===== config.mk =====
export PLATFORM = asap7
export DESIGN_NAME = mem_stage_ctrl
export DESIGN_NICKNAME = d
export VERILOG_FILES = /design/src/rtl/mem_stage_ctrl.sv
export SDC_FILE = /design/constraint.sdc
export NUM_CORES = 1
export LEC_CHECK = 0
export BUFFER_PORTS_ARGS = -buffer_cell BUFx2_ASAP7_75t_R
export CAP_MARGIN = 5
export CORE_ASPECT_RATIO = 0.5
export CORE_MARGIN = 2.5
export CORE_UTILIZATION = 35
export CORNER = BC
export CTS_CLUSTER_SIZE = 12
export DETAILED_ROUTE_END_ITERATION = 8
export SETUP_SLACK_MARGIN = 40.0
export SLEW_MARGIN = 40
export SYNTH_ARGS = -nofsm -noshare
export SYNTH_HDL_FRONTEND = slang
export SYNTH_SLANG_ARGS = --single-unit

===== constraint.sdc =====
# times in ps, capacitances in fF
create_clock -name clk -period 310 [get_ports clk]
set_clock_uncertainty 5 [all_clocks]
set_input_delay 15.5 -clock clk [delete_from_list [all_inputs] [get_ports clk]]
set_output_delay 15.5 -clock clk [all_outputs]
set_load 1 [all_outputs]

===== src/rtl/mem_stage_ctrl.sv =====
// -----------------------------------------------------------------------------
// mem_stage_ctrl
//   Memory-stage controller for a simple pipeline. It selects the next PC,
//   passes the ALU result through, and runs one memory access at a time
//   (load or store) over a req/ack handshake. The pipeline is stalled while
//   an access is being issued or is outstanding. A bounded wait turns a
//   missing acknowledge into a sticky bus error.
//
//   Ports
//     clk, rst_n      clock (rising edge), async active-low reset
//     pc_inc_2        sequential PC
//     pc_branch       branch target
//     PCSrc           branch select
//     aluResult       access address / ALU result
//     writeData       store data
//     memRead         load request
//     memWrite        store request (wins over memRead)
//     pc_out          next PC (combinational)
//     pc_en           PC / pipeline advance enable (combinational, ~stall)
//     stall           pipeline hold (combinational)
//     alu_out         ALU result pass-through (combinational)
//     readData        registered load data
//     mem_req         registered memory request
//     mem_we          registered write strobe
//     mem_addr        registered access address
//     mem_wdata       registered store data
//     mem_ack         memory completion
//     mem_rdata       memory read data, valid with mem_ack
//     bus_err         sticky timeout flag, cleared only by reset
// -----------------------------------------------------------------------------
module mem_stage_ctrl #(
    parameter int unsigned DATA_W  = 16,
    parameter int unsigned ADDR_W  = 16,
    parameter int unsigned TIMEOUT = 15
) (
    input  logic              clk,
    input  logic              rst_n,
    input  logic [ADDR_W-1:0] pc_inc_2,
    input  logic [ADDR_W-1:0] pc_branch,
    input  logic              PCSrc,
    input  logic [ADDR_W-1:0] aluResult,
    input  logic [DATA_W-1:0] writeData,
    input  logic              memRead,
    input  logic              memWrite,
    output logic [ADDR_W-1:0] pc_out,
    output logic              pc_en,
    output logic              stall,
    output logic [ADDR_W-1:0] alu_out,
    output logic [DATA_W-1:0] readData,
    output logic              mem_req,
    output logic              mem_we,
    output logic [ADDR_W-1:0] mem_addr,
    output logic [DATA_W-1:0] mem_wdata,
    input  logic              mem_ack,
    input  logic [DATA_W-1:0] mem_rdata,
    output logic              bus_err
);

    // Wait counter is wide enough for the largest legal TIMEOUT (255).
    localparam int unsigned CNT_W = 8;

    typedef enum logic [1:0] {
        IDLE = 2'd0,
        BUSY = 2'd1,
        DONE = 2'd2
    } state_t;

    state_t           state;
    state_t           state_nxt;
    logic [CNT_W-1:0] wait_cnt;
    logic             acc_rd;
    logic             req_c;
    logic             timeout_c;

    // Next-PC select and ALU pass-through.
    assign pc_out  = PCSrc ? pc_branch : pc_inc_2;
    assign alu_out = aluResult;
    assign pc_en   = ~stall;

    assign req_c = memRead | memWrite;

    // The counter holds the number of BUSY cycles already spent without ack,
    // so the TIMEOUT-th ack-less BUSY cycle is the one that gives up. An ack
    // on that same cycle takes priority.
    assign timeout_c = (wait_cnt == CNT_W'(TIMEOUT - 1)) && !mem_ack;

    // State register.
    always_ff @(posedge clk or negedge rst_n) begin
        if (!rst_n) begin
            state <= IDLE;
        end else begin
            state <= state_nxt;
        end
    end

    // Next state and combinational stall.
    always_comb begin
        state_nxt = state;
        stall     = 1'b0;
        unique case (state)
            IDLE: begin
                if (req_c) begin
                    stall     = 1'b1;
                    state_nxt = BUSY;
                end
            end
            BUSY: begin
                stall = 1'b1;
                if (mem_ack || timeout_c) begin
                    state_nxt = DONE;
                end
            end
            DONE: begin
                state_nxt = IDLE;
            end
            default: begin
                state_nxt = IDLE;
            end
        endcase
    end

    // Memory interface, load data, wait counter and error flag.
    always_ff @(posedge clk or negedge rst_n) begin
        if (!rst_n) begin
            mem_req   <= 1'b0;
            mem_we    <= 1'b0;
            mem_addr  <= '0;
            mem_wdata <= '0;
            readData  <= '0;
            bus_err   <= 1'b0;
            wait_cnt  <= '0;
            acc_rd    <= 1'b0;
        end else begin
            unique case (state)
                IDLE: begin
                    if (req_c) begin
                        mem_req   <= 1'b1;
                        mem_we    <= memWrite;
                        mem_addr  <= aluResult;
                        mem_wdata <= writeData;
                        // A simultaneous read and write is treated as a write.
                        acc_rd    <= ~memWrite;
                        wait_cnt  <= '0;
                    end
                end
                BUSY: begin
                    if (mem_ack) begin
                        mem_req <= 1'b0;
                        mem_we  <= 1'b0;
                        if (acc_rd) begin
                            readData <= mem_rdata;
                        end
                    end else if (timeout_c) begin
                        mem_req <= 1'b0;
                        mem_we  <= 1'b0;
                        bus_err <= 1'b1;
                        if (acc_rd) begin
                            readData <= '1;
                        end
                    end else begin
                        wait_cnt <= wait_cnt + CNT_W'(1);
                    end
                end
                default: begin
                end
            endcase
        end
    end

endmodule


==> impl_results.md, run 1 <==
* Critical-path cell list: AND2x4 -> AND5x2 -> OA211x2 -> OA22x2 -> BUFx2
* Sw Ratio at 0.3216
* Fill cells at 681
* CTS tree: built
* Critical R2R Launch: wait_cnt[5]$_DFFE_PN0P_
* Placed Area at 60.11 um2
* Die ar. at 273.3 um2
* Switch Pwr at 0.0004807 W
* R2R setup slack at 101 ps
* Seq pwr share at 0.356
* I/O pin count at 171
* Die width at 21.01 um
* Tmin final at 208.9 ps
* Final period utilization at 0.6740
* FMAX at 4.786 GHz
* Longest Clk Path Bufs at 2
* Slew HR at 0.7133
* Rows at 28
* Setup TNS at 0 ps
* Post-DP HPWL at 1.130 mm
* Via count at 4081
* Worst vdd ir at 0.005370 V
* Clk slew on worst S/H paths at 16 ps
* Starting Density at 0.3725
* Crit start category: flop
* Area leader, netlist: DFFASRHQNx1
* Hold path cells at 4
* Worst path slowest cell: DFFASRHQNx1
* Setup-failing EPs final at 0
* Clock sinks at 62
* Reg-to-reg critical path endpoint: readData[5]$_DFFE_PN0P_
* Count leader, synth: INVx1
* CP Max Fanout at 16
* DR WL/cell at 2.076 um
* Area share of the largest cell type after synthesis at 0.5239
* Largest net degree at the start of global routing at 38
* Worst skew pair latency at 46 ps
* Number of H-tree levels at 3
* Synth top area cells: DFFASRHQNx1 (52%), AO21x1 (11%), AND2x2 (10%), INVx1 (6.3%), OA22x2 (5.8%)
* N_diodes at 0
* Die Y at 13.01 um
* Delay-heaviest family, CP: flip-flops
* Syn Std Cell Area at 44.86 um2
* Core Area at 120.4 um2
* Antenna-violating nets left at 0
* Routed vias/inst at 5.822
* Clk root buf: BUFx4
* Synth top cells by count: INVx1 (65), DFFASRHQNx1 (62), AO21x1 (55)
* Yosys warning count at 1
* CTS resizes at 0
* Hold path endpoint: mem_wdata[3]$_DFFE_PN0P_
* Total track usage at 0.06218
* FF+latch count, synth at 62
* Total length of routed wires at 1.455 mm
* Largest stage delay, worst path at 61 ps
* Pint at 0.001014 W
* Syn Inst Count at 322
* Total iterations of the first detailed-routing run at 3
* Drt drc at 0
* Post-cts hold buffer count at 93
* Final Max Slew Viols at 0
* DR iter-0 viols at 73
* Buf/Inv on CP at 1
* Min-Delay Path Class: input pin to flop
* Vias in the first global route at 3827
* Area Growth Syn to Fin at 55.25%
* Worst-Margin Slew at 91.75 ps
* Netlist cell types at 24
* Hold Fails Final Rpt at 0
* Share of flip-flops with an asynchronous set or reset at 1.000
* Nets at 727
* RSZ-0062 raised after global routing: false
* Num CTS Buffers at 9
* Arrival @ worst endpoint at 236 ps
* Register area share after synthesis at 0.5239
* Prevailing post-synth register cell: DFFASRHQNx1
* Fraction of layout cells with a size suffix above 1 at 0.5767
* Worst Hold Launch: writeData[3]
* R2R cell count at 5
* Critical Path RT at 337 ps
* Run status: complete, no violations
* Static leakage at 34.50 nW
* Crit Path Class: flop to flop
* P per Cell Area at 21460 nW/um2
* IO Port Bufs at 170
* Remaining global-route overflow at 0
* Post-Layout Inst Area at 69.65 um2
* Syn Area/Cell at 0.1393 um2
* Crit. End Element: flop
* Routability cong. at 0.5384
* Gate power share at 0.458
* Setup Fix Bufs, Post-CTS at 0
* Clk pwr share at 0.187
* Max-cap violations at 0
* Global-route wire length before repair at 2.109 mm
## power by group through the flow
stage	sequential, W	clock, W	combinational [W]
floorplan	0.000534	0	0.000429
global placement	0.000539	0	0.000652
detailed placement	0.000540	0	0.000657
CTS	0.000532	0.000284	0.000691
global route	0.000538	0.000292	0.000725
finish	0.000532	0.000279	0.000684
## sequential cells by signal (all words and copies together) (netlist names)
name and flops:
readData 16, wait_cnt 8, mem_wdata 16, state 2
bus_err 1, mem_we 1, mem_req 1, acc_rd 1
mem_addr 16
## area by class of cell
class,count,area [um2],share of cell area
flip-flops and latches,62,23.50,0.3375
clock buffers,14,2.027,0.02910
repair buffers,276,20.65,0.2964
inverters,65,2.843,0.04082
clock inverters,1,0.07290,0.001047
multi-input cells,165,16.21,0.2328
well taps,56,1.633,0.02345
tie cells,62,2.712,0.03894
## worst register-to-register path: stages, from the launching register on
cell,delay (ps)
DFFASRHQNx1,61
AND2x4,22
AND5x2,31
OA211x2,39
OA22x2,25
BUFx2,13
## layout by cell type (no fill, tap or decap), drive strengths merged, types with 5 or more instances in the layout
cell,n
AND3,5
AND2,53
INV,66
OA22,18
AO21,55
BUF,290
NOR2,6
DFFASRHQN,62
TIEHI,62
## through the flow
stage,hold slack (ps),power [W],std cells,setup WS [ps],util
floorplan,-6.404,0.0009631,383,124.7,-
global placement,26.93,0.001191,582,121.1,0.4938
detailed placement,19.70,0.001197,584,119.8,0.4992
CTS,0.03640,0.001507,692,104.8,0.5729
global route,0.03272,0.001555,701,97.45,0.5783
finish,1.834,0.001495,701,101.1,0.5783
## how the worst max path moves through the flow
| stage | start | endpoint | slack (ps) | cells past startpoint |
|---|---|---|---|---|
| 4_1_cts | wait_cnt[5]$_DFFE_PN0P_ | readData[5]$_DFFE_PN0P_ | 105 | 5 |
| 6_report | wait_cnt[5]$_DFFE_PN0P_ | readData[5]$_DFFE_PN0P_ | 101 | 5 |
| 3_3_place_gp | wait_cnt[5]$_DFFE_PN0P_ | readData[5]$_DFFE_PN0P_ | 121 | 4 |
| 2_1_floorplan | wait_cnt[6]$_DFFE_PN0P_ | readData[0]$_DFFE_PN0P_ | 125 | 5 |
| 3_5_place_dp | wait_cnt[5]$_DFFE_PN0P_ | readData[1]$_DFFE_PN0P_ | 120 | 4 |
| 5_1_grt | wait_cnt[5]$_DFFE_PN0P_ | readData[5]$_DFFE_PN0P_ | 97 | 5 |
## cell families (layout without fill, tap and decap cells)
family / after synthesis / count (layout) / share of synthesized area
buffers and inverters: 94 / 356 / 0.1137
other: 1 / 62 / 0.0009750
AOI/OAI and AO/OA: 84 / 84 / 0.1943
and+or+nand+nor: 81 / 81 / 0.1670
DFF: 62 / 62 / 0.5239
## per-layer routing
layer | track usage | wire [um] | vias up | share of wire
M1 | - | - | 1587 | -
M2 | 0.1175 | 462 | 2091 | 0.32
M3 | 0.1224 | 653 | 277 | 0.45
M4 | 0.02973 | 185 | 124 | 0.13
M5 | 0.03573 | 153 | 2 | 0.11
M6 | 0 | 0 | 0 | 0
M7 | 0 | 0 | - | 0
Power figures use the tool's default switching activity.
==> inputs of run 2 (changes only) <==
clock period = 215 ps   (was 310 ps; I/O delays follow)
==> run 2 against run 1 <==
Non-clock buffer count increased by 25. Critical path depth decreased by 1. Combinational power increased by 46%. Clock power increased by 30%. Flip-flop and latch count unchanged. Utilization increased by 1.2 points. Via count increased by 4.2%. Setup slack got worse by 57 ps. Fmax increased by 23%. Die area unchanged. Wire length unchanged. Critical path type unchanged. Largest cell class unchanged.
==> impl_results.md, run 2 (same netlist as run 1, synthesis figures left out) <==
* Remaining global-route overflow at 0
* Num CTS Buffers at 9
* Crit. End Element: flop
* DR iter-0 viols at 80
* Critical R2R Launch: wait_cnt[3]$_DFFE_PN0P_
* CP Max Fanout at 8
* Starting Density at 0.3725
* Hold path cells at 5
* Clock sinks at 62
* Crit start category: flop
* Arrival @ worst endpoint at 198 ps
* Rows at 28
* Most frequent cells in the layout: BUFx2 (290), INVx1 (65), DFFASRHQNx1 (62), TIEHIx1 (62), AO21x1 (55)
* Setup TNS at 0 ps
* Reg-to-reg critical path endpoint: readData[11]$_DFFE_PN0P_
* R2R cell count at 4
* Number of H-tree levels at 3
* Post-DP HPWL at 1.076 mm
* Core Area at 120.4 um2
* Antenna-violating nets left at 0
* Final period utilization at 0.7932
* Multi-input gate area at 16.33 um2
* R2R setup slack at 44 ps
* Largest net degree at the start of global routing at 39
* Static leakage at 35.72 nW
* P per Cell Area at 29860 nW/um2
* Fraction of layout cells with a size suffix above 1 at 0.5931
* M3 wire len at 646 um
* Slew HR at 0.7357
* Critical Path RT at 242 ps
* Total iterations of the first detailed-routing run at 4
* Setup-failing EPs final at 0
* Final hold slack at 2.011 ps
* Total length of routed wires at 1.455 mm
* Global-route wire length before repair at 2.168 mm
* Hold Fails Final Rpt at 0
* Routability cong. at 0.5264
* Max-cap violations at 0
* Nets at 753
* Hold path endpoint: mem_we$_DFFE_PN0P_
* FMAX at 5.863 GHz
* Min-Delay Path Class: input pin to flop
* Routed vias/inst at 5.849
* Vias in the first global route at 4057
* Crit Path Class: flop to flop
* RSZ-0062 raised after global routing: true
* Longest Clk Path Bufs at 2
* M4 Routed Length at 207 um
* N_diodes at 0
* Die Y at 13.01 um
* Via count at 4252
* Worst path slowest cell: DFFASRHQNx1
* Worst vdd ir at 0.006775 V
* Tmin final at 170.5 ps
* Largest stage delay, worst path at 53 ps
* IO Port Bufs at 170
* Clk root buf: BUFx4
* I/O pin count at 171
* Die ar. at 273.3 um2
* Run status: complete, no violations
* Drt drc at 0
* Critical-path cell list: INVx1 -> AND5x2 -> OA211x2 -> OA22x2
* Commonest non-fill, non-tap cell in the layout: BUFx2
* Die width at 21.01 um
* Worst Hold Launch: memWrite
* Total track usage at 0.06362
* CTS tree: built
* DR WL/cell at 2.001 um
* Worst-Margin Slew at 84.59 ps
* Clk slew on worst S/H paths at 15 ps
* Fill cells at 658
* Register Area at 23.50 um2
* Worst skew pair latency at 45 ps
* Area Growth Syn to Fin at 58.59%
* Largest regs: mem_addr: 16 flops, mem_wdata: 16 flops, readData: 16 flops
* Final Max Slew Viols at 0
* WL M2 at 479 um
==> run 2: metal layers <==
layer,part of all wire,track usage,up-vias
M3,0.44,0.1237,293
M7,0,0,-
M4,0.14,0.03473,106
M5,0.082,0.03107,0
M6,0,0,0
M1,-,-,1642
M2,0.33,0.1228,2211
==> run 2: worst max-delay path by stage <==
stage                                     endpoint                     from  slack [ps]  cells past startpoint
final                     readData[11]$_DFFE_PN0P_  wait_cnt[3]$_DFFE_PN0P_          44                      4
after global placement    readData[10]$_DFFE_PN0P_  wait_cnt[7]$_DFFE_PN0P_          34                      4
after global routing      mem_addr[12]$_DFFE_PN0P_     state[1]$_DFFE_PN0P_          39                      4
after CTS                 mem_addr[13]$_DFFE_PN0P_     state[1]$_DFFE_PN0P_          40                      4
after floorplan            readData[0]$_DFFE_PN0P_  wait_cnt[4]$_DFFE_PN0P_          32                      5
after detailed placement   readData[9]$_DFFE_PN0P_  wait_cnt[7]$_DFFE_PN0P_          33                      4
==> run 2: power by group <==
part	switching [W]	internal (W)	total, W
sequential	0.0000681	0.000695	0.000763
clock	0.000155	0.000208	0.000363
combinational	0.000470	0.000529	0.000999
total	0.000693	0.00143	0.00212
==> run 2: area by class of cell <==
class,instances,area share
multi-input combinational,166,0.2295
tie,62,0.03811
inverter,65,0.03996
tap,56,0.02295
timing repair buffer,301,0.3127
clock inverter,2,0.002049
sequential,62,0.3303
clock buffer,13,0.02439
==> run 2: what timing repair did <==
item,CTS,global route
resized for setup,2,5
endpoints found under the hold margin,76,0
endpoints found under the setup margin,18,53
setup buffers,1,4
pin swaps,1,7
gates cloned,1,0
hold buffers,120,0
==> run 2: worst max-delay path, delay by kind of cell (launching register included) <==
family | cells | cell delay, ps
AND/OR/NAND/NOR | 1 | 32
flip-flops | 1 | 53
AO/OA/AOI/OAI | 2 | 51
buffers and inverters | 1 | 15
==> run 2: through the flow <==
step,instances,instance area (um2),total power [W],utilization,setup WS [ps]
2_1_floorplan,383,47.55,0.001390,-,31.82
3_3_place_gp,586,59.88,0.001712,0.4972,34.21
3_5_place_dp,586,59.88,0.001715,0.4972,32.84
4_1_cts,723,70.74,0.002131,0.5874,40.33
5_1_grt,727,71.15,0.002206,0.5908,39.37
6_report,727,71.15,0.002124,0.5908,44.45
==> inputs of run 3 (changes only) <==
ABC_AREA = 1   (was default)
clock period = 160 ps   (was 215 ps; I/O delays follow)
==> run 3 against run 2 <==
The flow now finishes with violations (negative setup slack). Via count up 13%. Hold slack better by 1.7 ps. Die area up 5.6%. Flip-flop and latch count unchanged. Wire length up 14%. Non-clock buffer count up 107.
==> impl_results.md, run 3 <==
* Routability cong. at 0.5372
* Register area share after synthesis at 0.4839
* Count leader, synth: INVx1
* P per Cell Area at 43810 nW/um2
* Longest Clk Path Bufs at 2
* Vias in the first global route at 4741
* Post-Layout Inst Area at 85.41 um2
* Fill cells at 705
* Prevailing post-synth register cell: DFFASRHQNx1
* Crit Path Class: flop to flop
* Setup TNS at -55.72 ps
* IO Port Bufs at 170
* Hold Fails Final Rpt at 0
* Die ar. at 288.7 um2
* Run status: finished, violations left
* Drt drc at 0
* Worst vdd ir at 0.01384 V
* Crit. End Element: flop
* Fraction of layout cells with a size suffix above 1 at 0.5665
* Final period utilization at 1.024
* RSZ-0062 raised after global routing: true
* Total iterations of the first detailed-routing run at 3
* Largest regs: mem_addr: 16 flops, mem_wdata: 16 flops, readData: 16 flops
* CP Max Fanout at 17
* Clk slew on worst S/H paths at 16 ps
* Syn Std Cell Area at 48.57 um2
* Violated checks: negative setup slack
* Setup-failing EPs final at 39
* Synth top area cells: DFFASRHQNx1 (48%), AO21x1 (9.0%), NOR2x1 (8.5%), INVx1 (7.1%), AOI21x1 (5.3%)
* Clock sinks at 62
* Buf/Inv on CP at 1
* Syn Area/Cell at 0.1323 um2
* Share of flip-flops with an asynchronous set or reset at 1.000
* Delay-heaviest family, CP: flip-flops
* Number of H-tree levels at 3
* Syn Inst Count at 367
* Starting Density at 0.3617
* Commonest non-fill, non-tap cell in the layout: BUFx2
* Global-route wire length before repair at 2.474 mm
* DR WL/cell at 1.882 um
* Clk root buf: BUFx4
* Tmin final at 163.8 ps
* Die width at 21.66 um
* Critical Path Start: state[0]$_DFFE_PN0P_
* Final hold slack at 3.687 ps
* Remaining global-route overflow at 0
* Post-DP HPWL at 1.182 mm
* Final worst setup slack at -3.777 ps
* Via count at 4804
* N_diodes at 0
* Num CTS Buffers at 9
* Largest stage delay, worst path at 52 ps
* Netlist cell types at 25
* Largest net degree at the start of global routing at 52
* Nets at 900
* Final Max Slew Viols at 0
* Most frequent cells in the layout: BUFx2 (255), BUFx3 (141), INVx1 (77)
* Min-Delay Path Class: input pin to flop
* Static leakage at 46.90 nW
* Critical Path RT at 187 ps
* Die Y at 13.33 um
* Arrival @ worst endpoint at 191 ps
* Critical R2R Launch: state[0]$_DFFE_PN0P_
* Worst skew pair latency at 46 ps
* Placed Area at 65.42 um2
* Worst-Margin Slew at 97.30 ps
* Crit start category: flop
* Worst Hold Launch: mem_ack
* Total length of routed wires at 1.654 mm
* Synth top cells by count: INVx1 (79), DFFASRHQNx1 (62), AO21x1 (50)
* Core Area at 134.3 um2
* DR iter-0 viols at 71
* Area Growth Syn to Fin at 75.86%
* Rows at 30
* Routed vias/inst at 5.465
* CTS tree: built
* I/O pin count at 171
* Area share of the largest cell type after synthesis at 0.4839
* Area leader, netlist: DFFASRHQNx1
* Antenna-violating nets left at 0
* Slew HR at 0.6959
* Yosys warning count at 1
* Max-cap violations at 0
* Critical-path cell list: NAND2x1 -> NOR2x2 -> BUFx6f -> NOR2x1 -> AO21x1
* Total track usage at 0.06777
* FF+latch count, synth at 62
* FMAX at 6.106 GHz
* Worst path slowest cell: DFFASRHQNx1
==> run 3: cell count changes after synthesis, sizes merged, moves of 5 or more <==
cell	change
NAND2	+13
AND2	-32
OA22	-18
NOR2	+42
AND4	+15
AOI21	+22
AO21	-5
INV	+15
==> run 3: kinds of logic after synthesis <==
| family | Yosys count | synth area share |
|---|---|---|
| flip-flops | 62 | 0.4839 |
| AO/OA/AOI/OAI | 84 | 0.1735 |
| buffers and inverters | 113 | 0.1279 |
| other | 1 | 0.0009006 |
| XOR/XNOR | 3 | 0.009907 |
| AND/OR/NAND/NOR | 104 | 0.2038 |
==> run 3: repair_timing <==
item                                   4_1_cts  5_1_grt
endpoints found under the hold margin      117        1
cloned                                       1        2
pin swaps                                   41       13
hold buffers                               135        1
setup endpoints to repair                  131      129
gates resized for setup                     61        7
setup buffers                               59       15
==> run 3: worst register-to-register path, stage by stage, from the launching register on <==
cell         delay (ps)
DFFASRHQNx1          52
NAND2x1              18
NOR2x2               22
BUFx6f               27
NOR2x1               15
AO21x1               12
==> run 3: path summary, 6_finish.rpt <==
check                                           endpoint  cells after the start  slack [ps]
worst max-delay path             mem_addr[3]$_DFFE_PN0P_                      5          -4
worst max register to register   mem_addr[3]$_DFFE_PN0P_                      5          -4
worst min-delay path                state[0]$_DFFE_PN0P_                      5           4
min in group asynchronous       mem_wdata[5]$_DFFE_PN0P_                      5           4
max in group asynchronous           state[0]$_DFFE_PN0P_                      5         111
worst min register to register       bus_err$_DFFE_PN0P_                      2          42
==> run 3: final cells by class <==
cell class	instances	area, um2	share of cell area
clock inverter	4	0.3353	0.003926
sequential	62	23.50	0.2752
clock buffer	12	1.458	0.01707
tie	62	2.712	0.03175
timing repair buffer	408	32.86	0.3848
multi-input combinational	191	19.22	0.2250
tap	60	1.750	0.02048
inverter	80	3.572	0.04182
==> run 3: through the flow <==
stage / utilization / std cells / total power, W / worst slack [ps]
CTS: 0.6218 / 861 / 0.003605 / -3.478
global placement: 0.4872 / 650 / 0.002553 / -1.980
global route: 0.6360 / 879 / 0.003888 / -10.76
floorplan: - / 428 / 0.002082 / -9.004
finish: 0.6360 / 879 / 0.003741 / -3.777
detailed placement: 0.4872 / 650 / 0.002563 / -4.124
==> run 3: power breakdown <==
group / switching, W / total (W) / internal, W
clock: 0.000225 / 0.000466 / 0.000241
sequential: 0.000158 / 0.00108 / 0.000924
combinational: 0.000926 / 0.00219 / 0.00127
==> run 3: per-layer routing <==
metal / GRT usage / wire, um
M2: 0.1197 / 531
M3: 0.1433 / 799
M4: 0.03016 / 170
M5: 0.03707 / 154
M6: 0 / 0
M7: 0 / 0
